**src/rtl/fetch_seq_ctrl_pkg.sv**
```systemverilog
// Shared encodings and default constants for the fetch-stage sequencer.
// Imported by the PC selector and by the sequencer top.
package fetch_seq_ctrl_pkg;

  typedef enum logic [1:0] {
    ST_RST = 2'd0,
    ST_RUN = 2'd1,
    ST_IMM = 2'd2
  } state_e;

  // Source of the next PC value.
  typedef enum logic [2:0] {
    SEL_SEQ = 3'd0,
    SEL_JMP = 3'd1,
    SEL_POP = 3'd2,
    SEL_INT = 3'd3,
    SEL_VEC = 3'd4
  } sel_e;

  localparam int unsigned DEF_AW         = 32;
  localparam logic [3:0]  DEF_IMM_OPCODE = 4'd8;
  localparam int unsigned DEF_RST_VEC    = 32;
  localparam int unsigned DEF_INT_VEC    = 0;

endpackage

```
**src/rtl/fetch_seq_ctrl_pc_mux.sv**
```systemverilog
// Combinational next-PC selector: sequential PC+1 (wrapping), jump target,
// popped PC, interrupt vector or reset/exception vector.
module fetch_pc_mux
  import fetch_seq_ctrl_pkg::*;
#(
  parameter int unsigned   AW      = DEF_AW,
  parameter logic [AW-1:0] RST_VEC = AW'(DEF_RST_VEC),
  parameter logic [AW-1:0] INT_VEC = AW'(DEF_INT_VEC)
) (
  input  sel_e          sel,
  input  logic [AW-1:0] pc_cur,
  input  logic [AW-1:0] jmp_value,
  input  logic [AW-1:0] pop_value,
  output logic [AW-1:0] pc_next
);

  logic [AW-1:0] pc_inc;

  // Truncating add: the all-ones PC wraps to zero.
  assign pc_inc = pc_cur + {{(AW-1){1'b0}}, 1'b1};

  always_comb begin
    pc_next = pc_inc;
    case (sel)
      SEL_SEQ: pc_next = pc_inc;
      SEL_JMP: pc_next = jmp_value;
      SEL_POP: pc_next = pop_value;
      SEL_INT: pc_next = INT_VEC;
      SEL_VEC: pc_next = RST_VEC;
      default: pc_next = pc_inc;
    endcase
  end

endmodule

```
**src/rtl/fetch_seq_ctrl.sv**
```systemverilog
// Fetch-stage sequencer: picks the next PC source and write enable each cycle,
// tracks two-word I-type fetches and defers interrupt entry to a safe point.
module fetch_seq_ctrl
  import fetch_seq_ctrl_pkg::*;
#(
  parameter int unsigned   AW         = DEF_AW,
  parameter logic [3:0]    IMM_OPCODE = DEF_IMM_OPCODE,
  parameter logic [AW-1:0] RST_VEC    = AW'(DEF_RST_VEC),
  parameter logic [AW-1:0] INT_VEC    = AW'(DEF_INT_VEC)
) (
  input  logic          clk,
  input  logic          reset,
  input  logic [AW-1:0] pc_cur,
  input  logic [3:0]    opcode,
  input  logic          stall,
  input  logic          exception,
  input  logic          interrupt,
  input  logic          set_int,
  input  logic          pop_pc,
  input  logic [AW-1:0] pop_value,
  input  logic          jmp_req,
  input  logic [AW-1:0] jmp_value,
  output logic [AW-1:0] pc_next,
  output logic          pc_en,
  output logic          squash,
  output logic          imm_phase,
  output logic          int_ack,
  output logic          int_pending,
  output logic [1:0]    state_dbg
);

  // Handshake: there is no backpressure on the PC register. pc_next is
  // meaningful only while pc_en=1; the register loads it on the falling edge.

  state_e state_q, state_d;
  logic   pending_q, pending_d;
  sel_e   sel;
  logic   pc_en_c, squash_c, int_ack_c;

  always_comb begin
    state_d   = state_q;
    sel       = SEL_SEQ;
    pc_en_c   = 1'b1;
    squash_c  = 1'b0;
    int_ack_c = 1'b0;
    if (state_q == ST_RST) begin
      sel      = SEL_VEC;
      squash_c = 1'b1;
      state_d  = ST_RUN;
    end else if (exception) begin
      sel      = SEL_VEC;
      squash_c = 1'b1;
      state_d  = ST_RUN;
    end else if (pop_pc) begin
      sel      = SEL_POP;
      squash_c = 1'b1;
      state_d  = ST_RUN;
    end else if (jmp_req) begin
      sel      = SEL_JMP;
      squash_c = 1'b1;
      state_d  = ST_RUN;
    end else if (pending_q && (state_q == ST_RUN) && !stall) begin
      sel       = SEL_INT;
      squash_c  = 1'b1;
      int_ack_c = 1'b1;
      state_d   = ST_RUN;
    end else if (stall) begin
      pc_en_c = 1'b0;
    end else if (state_q == ST_IMM) begin
      // The immediate word must never reach decode as an instruction.
      squash_c = 1'b1;
      state_d  = ST_RUN;
    end else if (opcode == IMM_OPCODE) begin
      state_d = ST_IMM;
    end
  end

  // A request arriving in the ack cycle re-arms the latch.
  assign pending_d = (pending_q & ~int_ack_c) | interrupt | set_int;

  always_ff @(negedge clk or posedge reset) begin
    if (reset) begin
      state_q   <= ST_RST;
      pending_q <= 1'b0;
    end else begin
      state_q   <= state_d;
      pending_q <= pending_d;
    end
  end

  fetch_pc_mux #(
    .AW      (AW),
    .RST_VEC (RST_VEC),
    .INT_VEC (INT_VEC)
  ) u_pc_mux (
    .sel       (sel),
    .pc_cur    (pc_cur),
    .jmp_value (jmp_value),
    .pop_value (pop_value),
    .pc_next   (pc_next)
  );

  assign pc_en       = pc_en_c;
  assign squash      = squash_c;
  assign int_ack     = int_ack_c;
  assign imm_phase   = (state_q == ST_IMM);
  assign int_pending = pending_q;
  assign state_dbg   = state_q;

endmodule

```
**config.mk**
```make
export PLATFORM = asap7
export DESIGN_NAME = fetch_seq_ctrl
export DESIGN_NICKNAME = d
export VERILOG_FILES = /design/src/rtl/fetch_seq_ctrl_pkg.sv /design/src/rtl/fetch_seq_ctrl_pc_mux.sv /design/src/rtl/fetch_seq_ctrl.sv
export SDC_FILE = /design/constraint.sdc
export NUM_CORES = 1
export LEC_CHECK = 0
export ABC_AREA = 1
export BUFFER_PORTS_ARGS = -buffer_cell BUFx2_ASAP7_75t_R
export CELL_PAD_IN_SITES_DETAIL_PLACEMENT = 0
export CELL_PAD_IN_SITES_GLOBAL_PLACEMENT = 2
export CORE_UTILIZATION = 24
export CORNER = BC
export CTS_BUF_LIST = BUFx8_ASAP7_75t_R
export CTS_CLUSTER_SIZE = 12
export DETAILED_ROUTE_END_ITERATION = 7
export PLACE_DENSITY = 0.83
export SLEW_MARGIN = 20
export SYNTH_ARGS = -nofsm -noshare
export SYNTH_HDL_FRONTEND = slang
export SYNTH_SLANG_ARGS = --single-unit
```
**constraint.sdc**
```tcl
# times in ps, capacitances in fF
create_clock -name clk -period 280 [get_ports clk]
set_clock_uncertainty 20 [all_clocks]
set_input_delay 28 -clock clk [delete_from_list [all_inputs] [get_ports clk]]
set_output_delay 28 -clock clk [all_outputs]
set_load 10 [all_outputs]
```
* After elaboration in Yosys (flattened, before gate mapping)
Index checks and enable logic that the tools add are counted. W data, S select, Z words.
Operators by class: add/sub/neg operators 1, eq/ne operators 8, multiplexer cells 32, bitwise gates (word level) 4, reduce and logical (&&, ||, !) cells 6
Operator list (number):
- $pmux W32 S4 | 1
- $add A32 B1 Y32 const B | 1
- $mux W2 | 11
- $mux W1 | 18
- $reduce_bool A7 Y1 | 1
- $eq A3 B2 Y1 const B | 2
- $mux W3 | 2
- $ne A6 B1 Y1 const B | 1
- $eq A4 B4 Y1 const B | 1
- $eq A3 B1 Y1 const B | 1
- $eq A3 B3 Y1 const B | 1
- $eq A2 B1 Y1 const B | 1
- $eq A2 B2 Y1 const B | 1
- $logic_and A1 B1 Y1 | 2
- $logic_not A2 Y1 | 1
- $or A1 B1 Y1 | 2
- $reduce_and A2 Y1 | 1
- $and A1 B1 Y1 | 1
- $logic_not A1 Y1 | 1
- $not A1 Y1 | 1
Word-level totals: register bits after elaboration 3, output and inout port bits 39

* Longest topological paths before layout
Gate-level depths: netlist of run 1.
depth after elaboration 12, gate-level depth with buffers 8

* By module
From an unflattened synthesis of run 1, not the netlist that was laid out.
Unflattened totals: cells, all modules 316, area, all modules 31.872 um^2
By module, submodules not included:
- fetch_pc_mux | instances 1, cells an instance 268, area each 26.492 um^2
- fetch_seq_ctrl | instances 1, cells an instance 48, area each 5.380 um^2

==> results by group, run 1 <==
Yosys
  – Synth Instances: between 300 and 400
  – Post-synth top cells: NAND2x1, AO21x1, INVx1
  – Commonest register cell after synthesis: DFFASRHQNx1
  – Yosys top cell by area: NAND2x1
  – Synth Area per Inst: 0.09446 µm²
  – Most frequent cell after synthesis: NAND2x1
  – Yosys top cell area share: 0.1768
  – Yosys reg bits: 3
  – Seq/Total Area, Yosys: 0.03648
  – Netlist cell types: 28
  – FFs w/ async S/R, synth: 1.000
  – Ranking of synthesized cells by area: NAND2x1, AO21x1, NOR2x1, AND3x1, XOR2x2
  – Post-Synthesis Cell Area: 31.17 µm²
  – YS warnings: 1

Worst setup path
  – Critical Path End Type: primary output
  – R2R Setup Slk: 86 ps
  – Capturing point of the worst reg2reg path: state_dbg[0]
  – Crit path launch type: register
  – Reg-to-Reg Start: state_dbg[1]
  – R2R cell count: 8
  – Arrival time worst endpoint: 361 ps
  – CP Max Fanout: 6
  – Crit Path Category: reg -> out
  – Req. time, crit path: 232 ps

STA
  – Fin worst setup slack: -129.0 ps
  – Max_slew headroom: 0.8563
  – Final setup fails: 39
  – Pins Over Slew Limit: 0
  – Hold Worst Slack: 34.47 ps
  – RSZ-0062 raised after global routing: yes
  – Final hold violation count: 0
  – Measured slew at the worst slew-check pin: approximately 46 ps

Routing
  – Routed vias: 3305
  – ANT nets after route: 0
  – DR WL/cell: 1.752 µm
  – Avg Vias per Cell: around 5.7
  – Detail Route M3 WL: 411 µm
  – M4 routed WL: 123 µm
  – Max layer used: M5
  – Wire length on M2: 421 µm
  – Routed Wire Length: 1.023 mm
  – DRC marker count from the first detailed-route iteration: 20
  – 1st-pass router iterations: 3
  – DRC Markers: 0

Global routing
  – Pin count of the biggest net entering global routing: 22
  – GRT Residual Overflow: 0
  – Gr usage total: 0.06678
  – First-pass GRT wire length: between 1.5 and 2 mm
  – Vias in the first global route: 3398

Worst hold path
  – Min-delay src: int_pending
  – WHS Path Cells: 2
  – Worst hold endpoint: int_pending
  – Hold Crit Class: reg -> reg

Pwr
  – P per Cell Area: between 6000 and 7000 mW/mm²
  – Leakage: 37.43 nW
  – Worst VDD drop: 3127 µV

Clock network
  – Worst-path clk slew: 6 ps
  – CTS tree: built
  – CTS HTree Levels: 1
  – Cts bufs inserted: 3
  – Clock sinks: 3
  – Hold-fix buffers at CTS: 0
  – Worst-skew pair later-pin latency: between 30 and 40 ps
  – Clk buf depth: 2
  – Clk root buf: BUFx8

Layout
  – Multi-input gate area: 28.15 µm²
  – Fillcell total: 713
  – Final core utilization: 0.4128
  – Register Area: between 1 and 1.5 µm²
  – Diode count: 0
  – Area grow syn2layout: 66.23%
  – Fin area: 51.82 µm²
  – Final Net Count: 611
  – Layout cell share with drive strength beyond 1: 0.5159

Die
  – IO Count: 147
  – Die X: 13.40 µm
  – Core Footprint: about 130 µm²
  – Die area: between 150 and 200 µm²
  – Initial Util: 0.2483
  – Row cnt: 41
  – Vert. Die Dim: 13.40 µm

Status
  – Status: finished with violations
  – Failing checks: setup timing

Placed design
  – Placement Cell Area: 46.39 µm²
  – Gpl congestion: 0.5499
  – IO buf count: 146
  – Dpl hpwl: 870.2 µm

Flow run
  – Max_cap viols: 0
-- flip-flops by register name (all words and copies together) (netlist names) --
| name | flops |
|---|---|
| int_pending | 1 |
| state_dbg | 2 |
-- cells in the final DEF, fill, tap and decap left out, types with 2 or more instances in the layout --
cell type	instances
AND2x2	6
AND3x1	32
AND3x4	2
AND4x1	2
AO21x1	34
AO21x2	21
AOI21x1	4
BUFx12f	2
BUFx2	106
BUFx3	19
BUFx6f	49
BUFx8	3
DFFASRHQNx1	3
INVx1	39
INVx2	4
INVx3	2
NAND2x1	58
NAND2x2	7
NAND3x1	4
NOR2x1	37
NOR2x2	12
NOR3x1	3
OAI21x1	17
OR2x2	2
OR3x1	2
TIEHIx1	3
XNOR2x1	3
XNOR2x2	6
XOR2x2	13
-- power by group --
group / leakage, nW / internal [W] / switching [W]
registers: 0.360 / 0.0000126 / 0.000000168
logic: 36.5 / 0.000125 / 0.000145
clock network: 0.522 / 0.0000514 / 0.0000155
total: 37.4 / 0.000189 / 0.000160
-- area by class of cell --
class,instances,area share
Timing Repair Buffer,176,0.3292
Inverter,44,0.04333
Clock inverter,4,0.003376
Clock buffer,3,0.01013
Multi-Input combinational cell,269,0.5433
Sequential cell,3,0.02195
Tie cell,3,0.002532
Tap cell,82,0.04615
-- logic make-up after synthesis --
family	synth area share
other	0.001403
AND/OR/NAND/NOR	0.5089
AO/OA/AOI/OAI	0.2381
XOR/XNOR	0.1202
buffers and inverters	0.09495
flip-flops	0.03648
-- how the worst max path moves through the flow --
stage	start	endpoint	slack (ps)	depth (start not counted)
after floorplan	state_dbg[0]	pc_next[20]	-91	8
after global routing	state_dbg[1]	pc_next[1]	-138	9
after global placement	state_dbg[0]	pc_next[1]	-95	9
after CTS	state_dbg[0]	pc_next[29]	-131	9
after detailed placement	state_dbg[1]	pc_next[1]	-96	9
final	state_dbg[0]	pc_next[29]	-129	9
-- timing repair --
item / 4_1_cts / 5_1_grt
pin swaps: 5 / 4
setup buffers: 4 / 7
endpoints found under the setup margin: 41 / 41
gates cloned: 2 / 2
gates resized for setup: 122 / 27
-- stage by stage --
stage	setup WS (ps)	TNS (ps)	instances	power, W
floorplan	-91.15	-2957	332	0.0001740
global placement	-94.75	-3201	569	0.0002495
detailed placement	-96.26	-3246	569	0.0002501
CTS	-130.6	-4451	578	0.0003424
global route	-137.5	-4709	584	0.0003611
finish	-129.0	-4407	584	0.0003492
-- layer usage --
metal  vias to the layer above  global-route usage
M2                        1627              0.1545
M3                         219              0.1164
M4                          67             0.03099
M7                           -                   0
M1                        1392                   -
M6                           0                   0
M5                           0             0.02748
-- worst max-delay path, stage by stage, from the launching register on --
cell and delay, ps:
DFFASRHQNx1 48, AND2x4 22, NOR2x2 10, BUFx3 14
OAI21x1 10, NOR2x2 16, BUFx6f 19, OAI21x1 10
OAI21x1 11, BUFx6f 17
(Power assumes the default switching activity.)
==> run 2: changes to the inputs <==
- TNS_END_PERCENT: unset -> 5
==> results by group, run 2 (synthesis gave the netlist of run 1 again) <==
Status
  – Status: finished with violations (unchanged)
  – Failing checks: setup timing (unchanged)

STA
  – Final hold violation count: 0 (unchanged)
  – Measured slew at the worst slew-check pin: 61.27 ps (was 45.98 ps)
  – Pins Over Slew Limit: 0 (unchanged)
  – Hold Worst Slack: 34.70 ps (was 34.47 ps)
  – Final setup fails: 39 (unchanged)
  – Max_slew headroom: 0.8085 (was 0.8563)
  – Fin worst setup slack: -131.6 ps (was -129.0 ps)
  – RSZ-0062 raised after global routing: yes (unchanged)

Pwr
  – Switch share: 0.4652 (was 0.4593)
  – P per Cell Area: 6790 mW/mm² (was 6739 mW/mm²)
  – Flop pwr share: 0.038 (was 0.036)
  – Worst VDD drop: 1398 µV (was 3127 µV)
  – Switch Pwr: 0.0001569 W (was 0.0001604 W)
  – Pint: 0.0001803 W (was 0.0001888 W)
  – Comb pwr share: 0.763 (was 0.772)
  – Leakage: 34.67 nW (was 37.43 nW)
  – Clock power share: 0.199 (was 0.192)

Routing
  – 1st-pass router iterations: 4 (was 3)
  – DRC marker count from the first detailed-route iteration: 56 (was 20)
  – Routed vias: 3340 (was 3305)
  – Routed Wire Length: 1.037 mm (was 1.023 mm)
  – DR WL/cell: 1.788 µm (was 1.752 µm)
  – DRC Markers: 0 (unchanged)
  – ANT nets after route: 0 (unchanged)
  – Avg Vias per Cell: 5.759 (was 5.659)

Worst setup path
  – R2R cell count: 7 (was 8)
  – CP max stage cell: DFFASRHQNx1 (unchanged)
  – Req. time, crit path: 232 ps (about the same)
  – CP Cell Sequence: AND2x2 > NOR2x2 > BUFx3 > OAI21x1 > NOR2x2 > BUFx6f > OAI21x1 > OAI21x1 > BUFx6f (was AND2x4 > NOR2x2 > BUFx3 > OAI21x1 > NOR2x2 > BUFx6f > OAI21x1 > OAI21x1 > BUFx6f)
  – CP Max Fanout: 6 (unchanged)
  – Crit path launch type: register (unchanged)
  – Critical Path End Type: primary output (unchanged)
  – Most Frequent Cell on Critical Path: OAI21x1 (unchanged)
  – R2R Setup Slk: 77 ps (was 86 ps)
  – Arrival time worst endpoint: 364 ps (was 361 ps)
  – Crit Path Category: reg -> out (unchanged)
  – Capturing point of the worst reg2reg path: state_dbg[1] (was state_dbg[0])
  – Slowest cell delay on critical path: 46 ps (was 48 ps)
  – Reg-to-Reg Start: state_dbg[0] (was state_dbg[1])

Clock network
  – Cts bufs inserted: 3 (unchanged)
  – Worst-skew pair later-pin latency: 38 ps (about the same)
  – Worst-path clk slew: 6 ps (about the same)
  – CTS HTree Levels: 1 (unchanged)
  – CTS tree: built (unchanged)
  – Clk root buf: BUFx8 (unchanged)
  – Clk buf depth: 2 (unchanged)
  – Hold-fix buffers at CTS: 0 (unchanged)
  – Clock sinks: 3 (unchanged)

Layout
  – Commonest non-fill, non-tap cell in the layout: BUFx2 (unchanged)
  – Diode count: 0 (unchanged)
  – Final core utilization: 0.3957 (was 0.4128)
  – Flip-flop count of the largest register after layout: 2 (unchanged)
  – Layout cell share with drive strength beyond 1: 0.4839 (was 0.5159)
  – Area grow syn2layout: 59.35% (was 66.23%)
  – Fin area: 49.67 µm² (was 51.82 µm²)
  – Final Net Count: 607 (was 611)
  – Most frequent cells in the layout: BUFx2, NAND2x1, INVx1 (was BUFx2, NAND2x1, BUFx6f)
  – Non-filler cells, final: 580 (was 584)

Die
  – Row cnt: 41 (unchanged)
  – Core Footprint: 125.5 µm² (unchanged)
  – Die area: 179.5 µm² (unchanged)
  – IO Count: 147 (unchanged)
  – Die X: 13.40 µm (unchanged)
  – Vert. Die Dim: 13.40 µm (unchanged)
  – Initial Util: 0.2483 (unchanged)

Global routing
  – Gr usage total: 0.06815 (was 0.06678)
  – First-pass GRT wire length: 1.577 mm (was 1.575 mm)
  – Vias in the first global route: 3274 (was 3398)
  – M3 Use GR: 0.1243 (was 0.1164)
  – GR M4 Demand/Resource: 0.03366 (was 0.03099)
  – Pin count of the biggest net entering global routing: 32 (was 22)
  – M2 Usage GRT: 0.1431 (was 0.1545)
  – Most used routing layer: M2 (unchanged)
  – GRT Residual Overflow: 0 (unchanged)

Worst hold path
  – Hold Crit Class: reg -> reg (unchanged)
  – WHS Path Cells: 2 (unchanged)
  – Worst hold endpoint: int_pending (unchanged)
  – Min-delay src: int_pending (unchanged)

Placed design
  – # placed instances: 572 (was 569)
  – Gpl congestion: 0.5610 (was 0.5499)
  – Placement Cell Area: 45.82 µm² (was 46.39 µm²)
  – IO buf count: 146 (unchanged)
  – Dpl hpwl: 924.2 µm (was 870.2 µm)
  – Place WS: -97.33 ps (was -96.26 ps)

Flow run
  – Max_cap viols: 0 (unchanged)
-- run 2: cell types whose count changed in the layout (fill, tap and decap cells not counted), moves of 4 or more --
cell	previous run	this run
NAND2x2	7	3
NAND2x1	58	62
BUFx6f	49	37
INVx1	39	44
BUFx3	19	26
-- run 2: cell type report --
cell class,instances,area (µm²)
multi-input cells,269,27.45
repair buffers,172,15.85
fillers,713,75.86
clock inverters,4,0.1750
tie cells,3,0.1312
flip-flops and latches,3,1.137
inverters,44,2.012
well taps,82,2.391
clock buffers,3,0.5249
-- run 2: repair_timing --
action / 4_1_cts / 5_1_grt
setup buffers: 1 / 1
pin swaps: 4 / 10
gates resized for setup: 73 / 42
endpoints found under the hold margin: 0 / 0
setup endpoints to repair: 39 / 39
-- run 2: worst max-delay path by stage --
stage	start	to	slack, ps
after floorplan	state_dbg[1]	pc_next[1]	-92
final	state_dbg[0]	pc_next[19]	-132
after global routing	state_dbg[1]	pc_next[29]	-140
after detailed placement	state_dbg[1]	pc_next[16]	-97
after global placement	state_dbg[0]	pc_next[15]	-95
after CTS	state_dbg[1]	pc_next[15]	-132
-- run 2: power groups by stage --
stage | Combinational [W] | Clock [W] | Sequential (W)
final | 0.000257 | 0.0000671 | 0.0000127
after global placement | 0.000230 | 0.00000418 | 0.0000129
after global routing | 0.000266 | 0.0000697 | 0.0000127
after detailed placement | 0.000230 | 0.00000418 | 0.0000129
after floorplan | 0.000154 | 0.00000418 | 0.0000129
after CTS | 0.000245 | 0.0000673 | 0.0000127
-- run 2: critical path: cells and delay by family, from the launching register on --
| kind | cells | cell delay [ps] |
|---|---|---|
| flip-flops | 1 | 46 |
| AO/OA/AOI/OAI | 3 | 32 |
| buffers and inverters | 3 | 52 |
| AND/OR/NAND/NOR | 3 | 51 |
-- run 2: layer usage --
metal,routed length [µm],up-vias
M1,-,1386
M2,383,1636
M3,433,224
M4,128,90
M5,90,4
M6,0,0
M7,0,-
-- run 2: per-stage QoR --
step           total power [W]  setup TNS [ps]
6_report             0.0003373           -4538
5_1_grt              0.0003482           -4829
4_1_cts              0.0003250           -4606
3_5_place_dp         0.0002471           -3346
3_3_place_gp         0.0002466           -3251
2_1_floorplan        0.0001706           -3097
==> run 3: changes to the inputs <==
- CELL_PAD_IN_SITES_DETAIL_PLACEMENT: 0 -> 1
==> results by group, run 3 (synthesis gave the netlist of run 1 again) <==
STA
  – Final hold violation count: 0 (unchanged)
  – Measured slew at the worst slew-check pin: 65.24 ps (was 61.27 ps)
  – Final setup fails: 39 (unchanged)
  – Max_slew headroom: 0.7961 (was 0.8085)
  – Final TNS setup: -4490 ps (was -4538 ps)
  – Pins Over Slew Limit: 0 (unchanged)
  – Fin worst setup slack: -129.9 ps (was -131.6 ps)
  – RSZ-0062 raised after global routing: yes (unchanged)

Die
  – Vert. Die Dim: 13.40 µm (unchanged)
  – Die X: 13.40 µm (unchanged)
  – IO Count: 147 (unchanged)
  – Core Footprint: 125.5 µm² (unchanged)
  – Die area: 179.5 µm² (unchanged)
  – Row cnt: 41 (unchanged)
  – Initial Util: 0.2483 (unchanged)

Worst setup path
  – Reg-to-Reg Start: state_dbg[0] (unchanged)
  – CP Max Fanout: 6 (unchanged)
  – CP Cell Sequence: AND2x2 > NOR2x2 > NAND2x2 > OAI21x1 > NOR2x2 > BUFx6f > OAI21x1 > OAI21x1 > BUFx6f (was AND2x2 > NOR2x2 > BUFx3 > OAI21x1 > NOR2x2 > BUFx6f > OAI21x1 > OAI21x1 > BUFx6f)
  – Crit path launch type: register (unchanged)
  – R2R Setup Slk: 79 ps (was 77 ps)
  – Crit path launch: state_dbg[0] (unchanged)
  – Arrival time worst endpoint: 362 ps (was 364 ps)
  – Worst Setup EP: pc_next[21] (was pc_next[19])
  – Critical Path End Type: primary output (unchanged)
  – CP max stage cell: DFFASRHQNx1 (unchanged)
  – Req. time, crit path: 232 ps (about the same)
  – R2R cell count: 7 (unchanged)
  – Capturing point of the worst reg2reg path: state_dbg[1] (unchanged)
  – Crit Path Category: reg -> out (unchanged)
  – Most Frequent Cell on Critical Path: OAI21x1 (unchanged)
  – Slowest cell delay on critical path: 46 ps (about the same)

Layout
  – Register Area: 1.137 µm² (unchanged)
  – Commonest non-fill, non-tap cell in the layout: BUFx2 (unchanged)
  – Fillcell total: 921 (was 713)
  – Area grow syn2layout: 60.43% (was 59.35%)
  – Final Net Count: 608 (was 607)
  – Most frequent cells in the layout: BUFx2, NAND2x1, INVx1 (unchanged)
  – Non-filler cells, final: 581 (was 580)
  – Final core utilization: 0.3984 (was 0.3957)
  – Flip-flop count of the largest register after layout: 2 (unchanged)
  – Layout cell share with drive strength beyond 1: 0.4870 (was 0.4839)
  – Diode count: 0 (unchanged)
  – Multi-input gate area: 27.45 µm² (unchanged)

Clock network
  – CTS HTree Levels: 1 (unchanged)
  – Clk root buf: BUFx8 (unchanged)
  – Worst-path clk slew: 6 ps (about the same)
  – Clk buf depth: 2 (unchanged)
  – Clock sinks: 3 (unchanged)
  – Worst-skew pair later-pin latency: 38 ps (about the same)
  – Hold-fix buffers at CTS: 0 (unchanged)
  – CTS tree: built (unchanged)
  – Cts bufs inserted: 3 (unchanged)

Global routing
  – First-pass GRT wire length: 1.717 mm (was 1.577 mm)
  – GRT Residual Overflow: 0 (unchanged)
  – Pin count of the biggest net entering global routing: 32 (unchanged)
  – Vias in the first global route: 3548 (was 3274)
  – Gr usage total: 0.07481 (was 0.06815)

Routing
  – Avg Vias per Cell: 5.861 (was 5.759)
  – Routed Wire Length: 1.119 mm (was 1.037 mm)
  – DR WL/cell: 1.926 µm (was 1.788 µm)
  – M4 routed WL: 122 µm (was 128 µm)
  – 1st-pass router iterations: 2 (was 4)
  – DRC Markers: 0 (unchanged)
  – Wire length on M2: 405 µm (was 383 µm)
  – ANT nets after route: 0 (unchanged)
  – DRC marker count from the first detailed-route iteration: 38 (was 56)
  – Routed vias: 3405 (was 3340)
  – Detail Route M3 WL: 509 µm (was 433 µm)

Placed design
  – Dpl hpwl: 988.8 µm (was 924.2 µm)
  – Gpl congestion: 0.5610 (unchanged)
  – IO buf count: 146 (unchanged)
  – # placed instances: 572 (unchanged)

Pwr
  – Worst VDD drop: 1466 µV (was 1398 µV)
  – Leakage: 35.17 nW (was 34.67 nW)
  – P per Cell Area: 6822 mW/mm² (was 6790 mW/mm²)

Worst hold path
  – Min-delay src: int_pending (unchanged)
  – Hold Crit Class: reg -> reg (unchanged)

Status
  – Failing checks: setup timing (unchanged)
  – Status: finished with violations (unchanged)

Flow run
  – Max_cap viols: 0 (unchanged)
run 3: cell count changes in the layout (fill, tap and decap cells not counted):
| cell | previous run | this run |
|---|---|---|
| NOR2x1 | 40 | 41 |
| INVx1 | 44 | 43 |
| BUFx3 | 26 | 23 |
| BUFx6f | 37 | 41 |
| NOR2x2 | 9 | 8 |
| INVx2 | 2 | 3 |
| NAND2x1 | 62 | 61 |
| NAND2x2 | 3 | 4 |
run 3: routing by layer:
metal  global-route usage  part of all wire
M6                      0                 0
M7                      0                 0
M2                 0.1483              0.36
M3                 0.1487              0.45
M5                0.03260             0.073
M4                0.03678              0.11
run 3: final cells by class:
cell class | instances | share of cell area
Inverter | 44 | 0.04052
Clock buffer | 3 | 0.01050
Timing Repair Buffer | 173 | 0.3233
Clock inverter | 4 | 0.003499
Tie cell | 3 | 0.002624
Multi-Input combinational cell | 269 | 0.5490
Tap cell | 82 | 0.04781
Sequential cell | 3 | 0.02274
run 3: worst max-delay path: cells and delay by family (launching register included):
family	cells	cell delay, ps
AOI/OAI and AO/OA	3	35
buffers and inverters	2	36
DFF	1	46
and+or+nand+nor	4	61
run 3: how the worst min path moves through the flow:
| stage | endpoint | slack [ps] | cells after the start |
|---|---|---|---|
| finish | int_pending | 36 | 2 |
| global route | int_pending | 39 | 2 |
| CTS | int_pending | 37 | 2 |
| detailed placement | int_pending | 35 | 2 |
| global placement | int_pending | 35 | 2 |
| floorplan | int_pending | 21 | 1 |
run 3: per-stage QoR:
step	instance area, µm²	hold slack [ps]	power (W)	worst slack [ps]
floorplan	31.54	21.13	0.0001706	-92.46
global placement	45.82	34.53	0.0002466	-94.70
detailed placement	45.82	35.12	0.0002479	-98.04
CTS	49.73	37.41	0.0003407	-130.5
global route	50.01	39.01	0.0003527	-137.0
finish	50.01	36.49	0.0003412	-129.9
run 3: repair_timing:
action,CTS,global route
setup endpoints to repair,39,41
gates resized for setup,118,6
setup buffers,2,1
pin swaps,13,17
run 3: power by group:
group          switching (W)  total (W)  internal, W
registers        0.000000150  0.0000127    0.0000126
logic               0.000143   0.000261     0.000119
clock network      0.0000157  0.0000671    0.0000514
total               0.000158   0.000341     0.000183
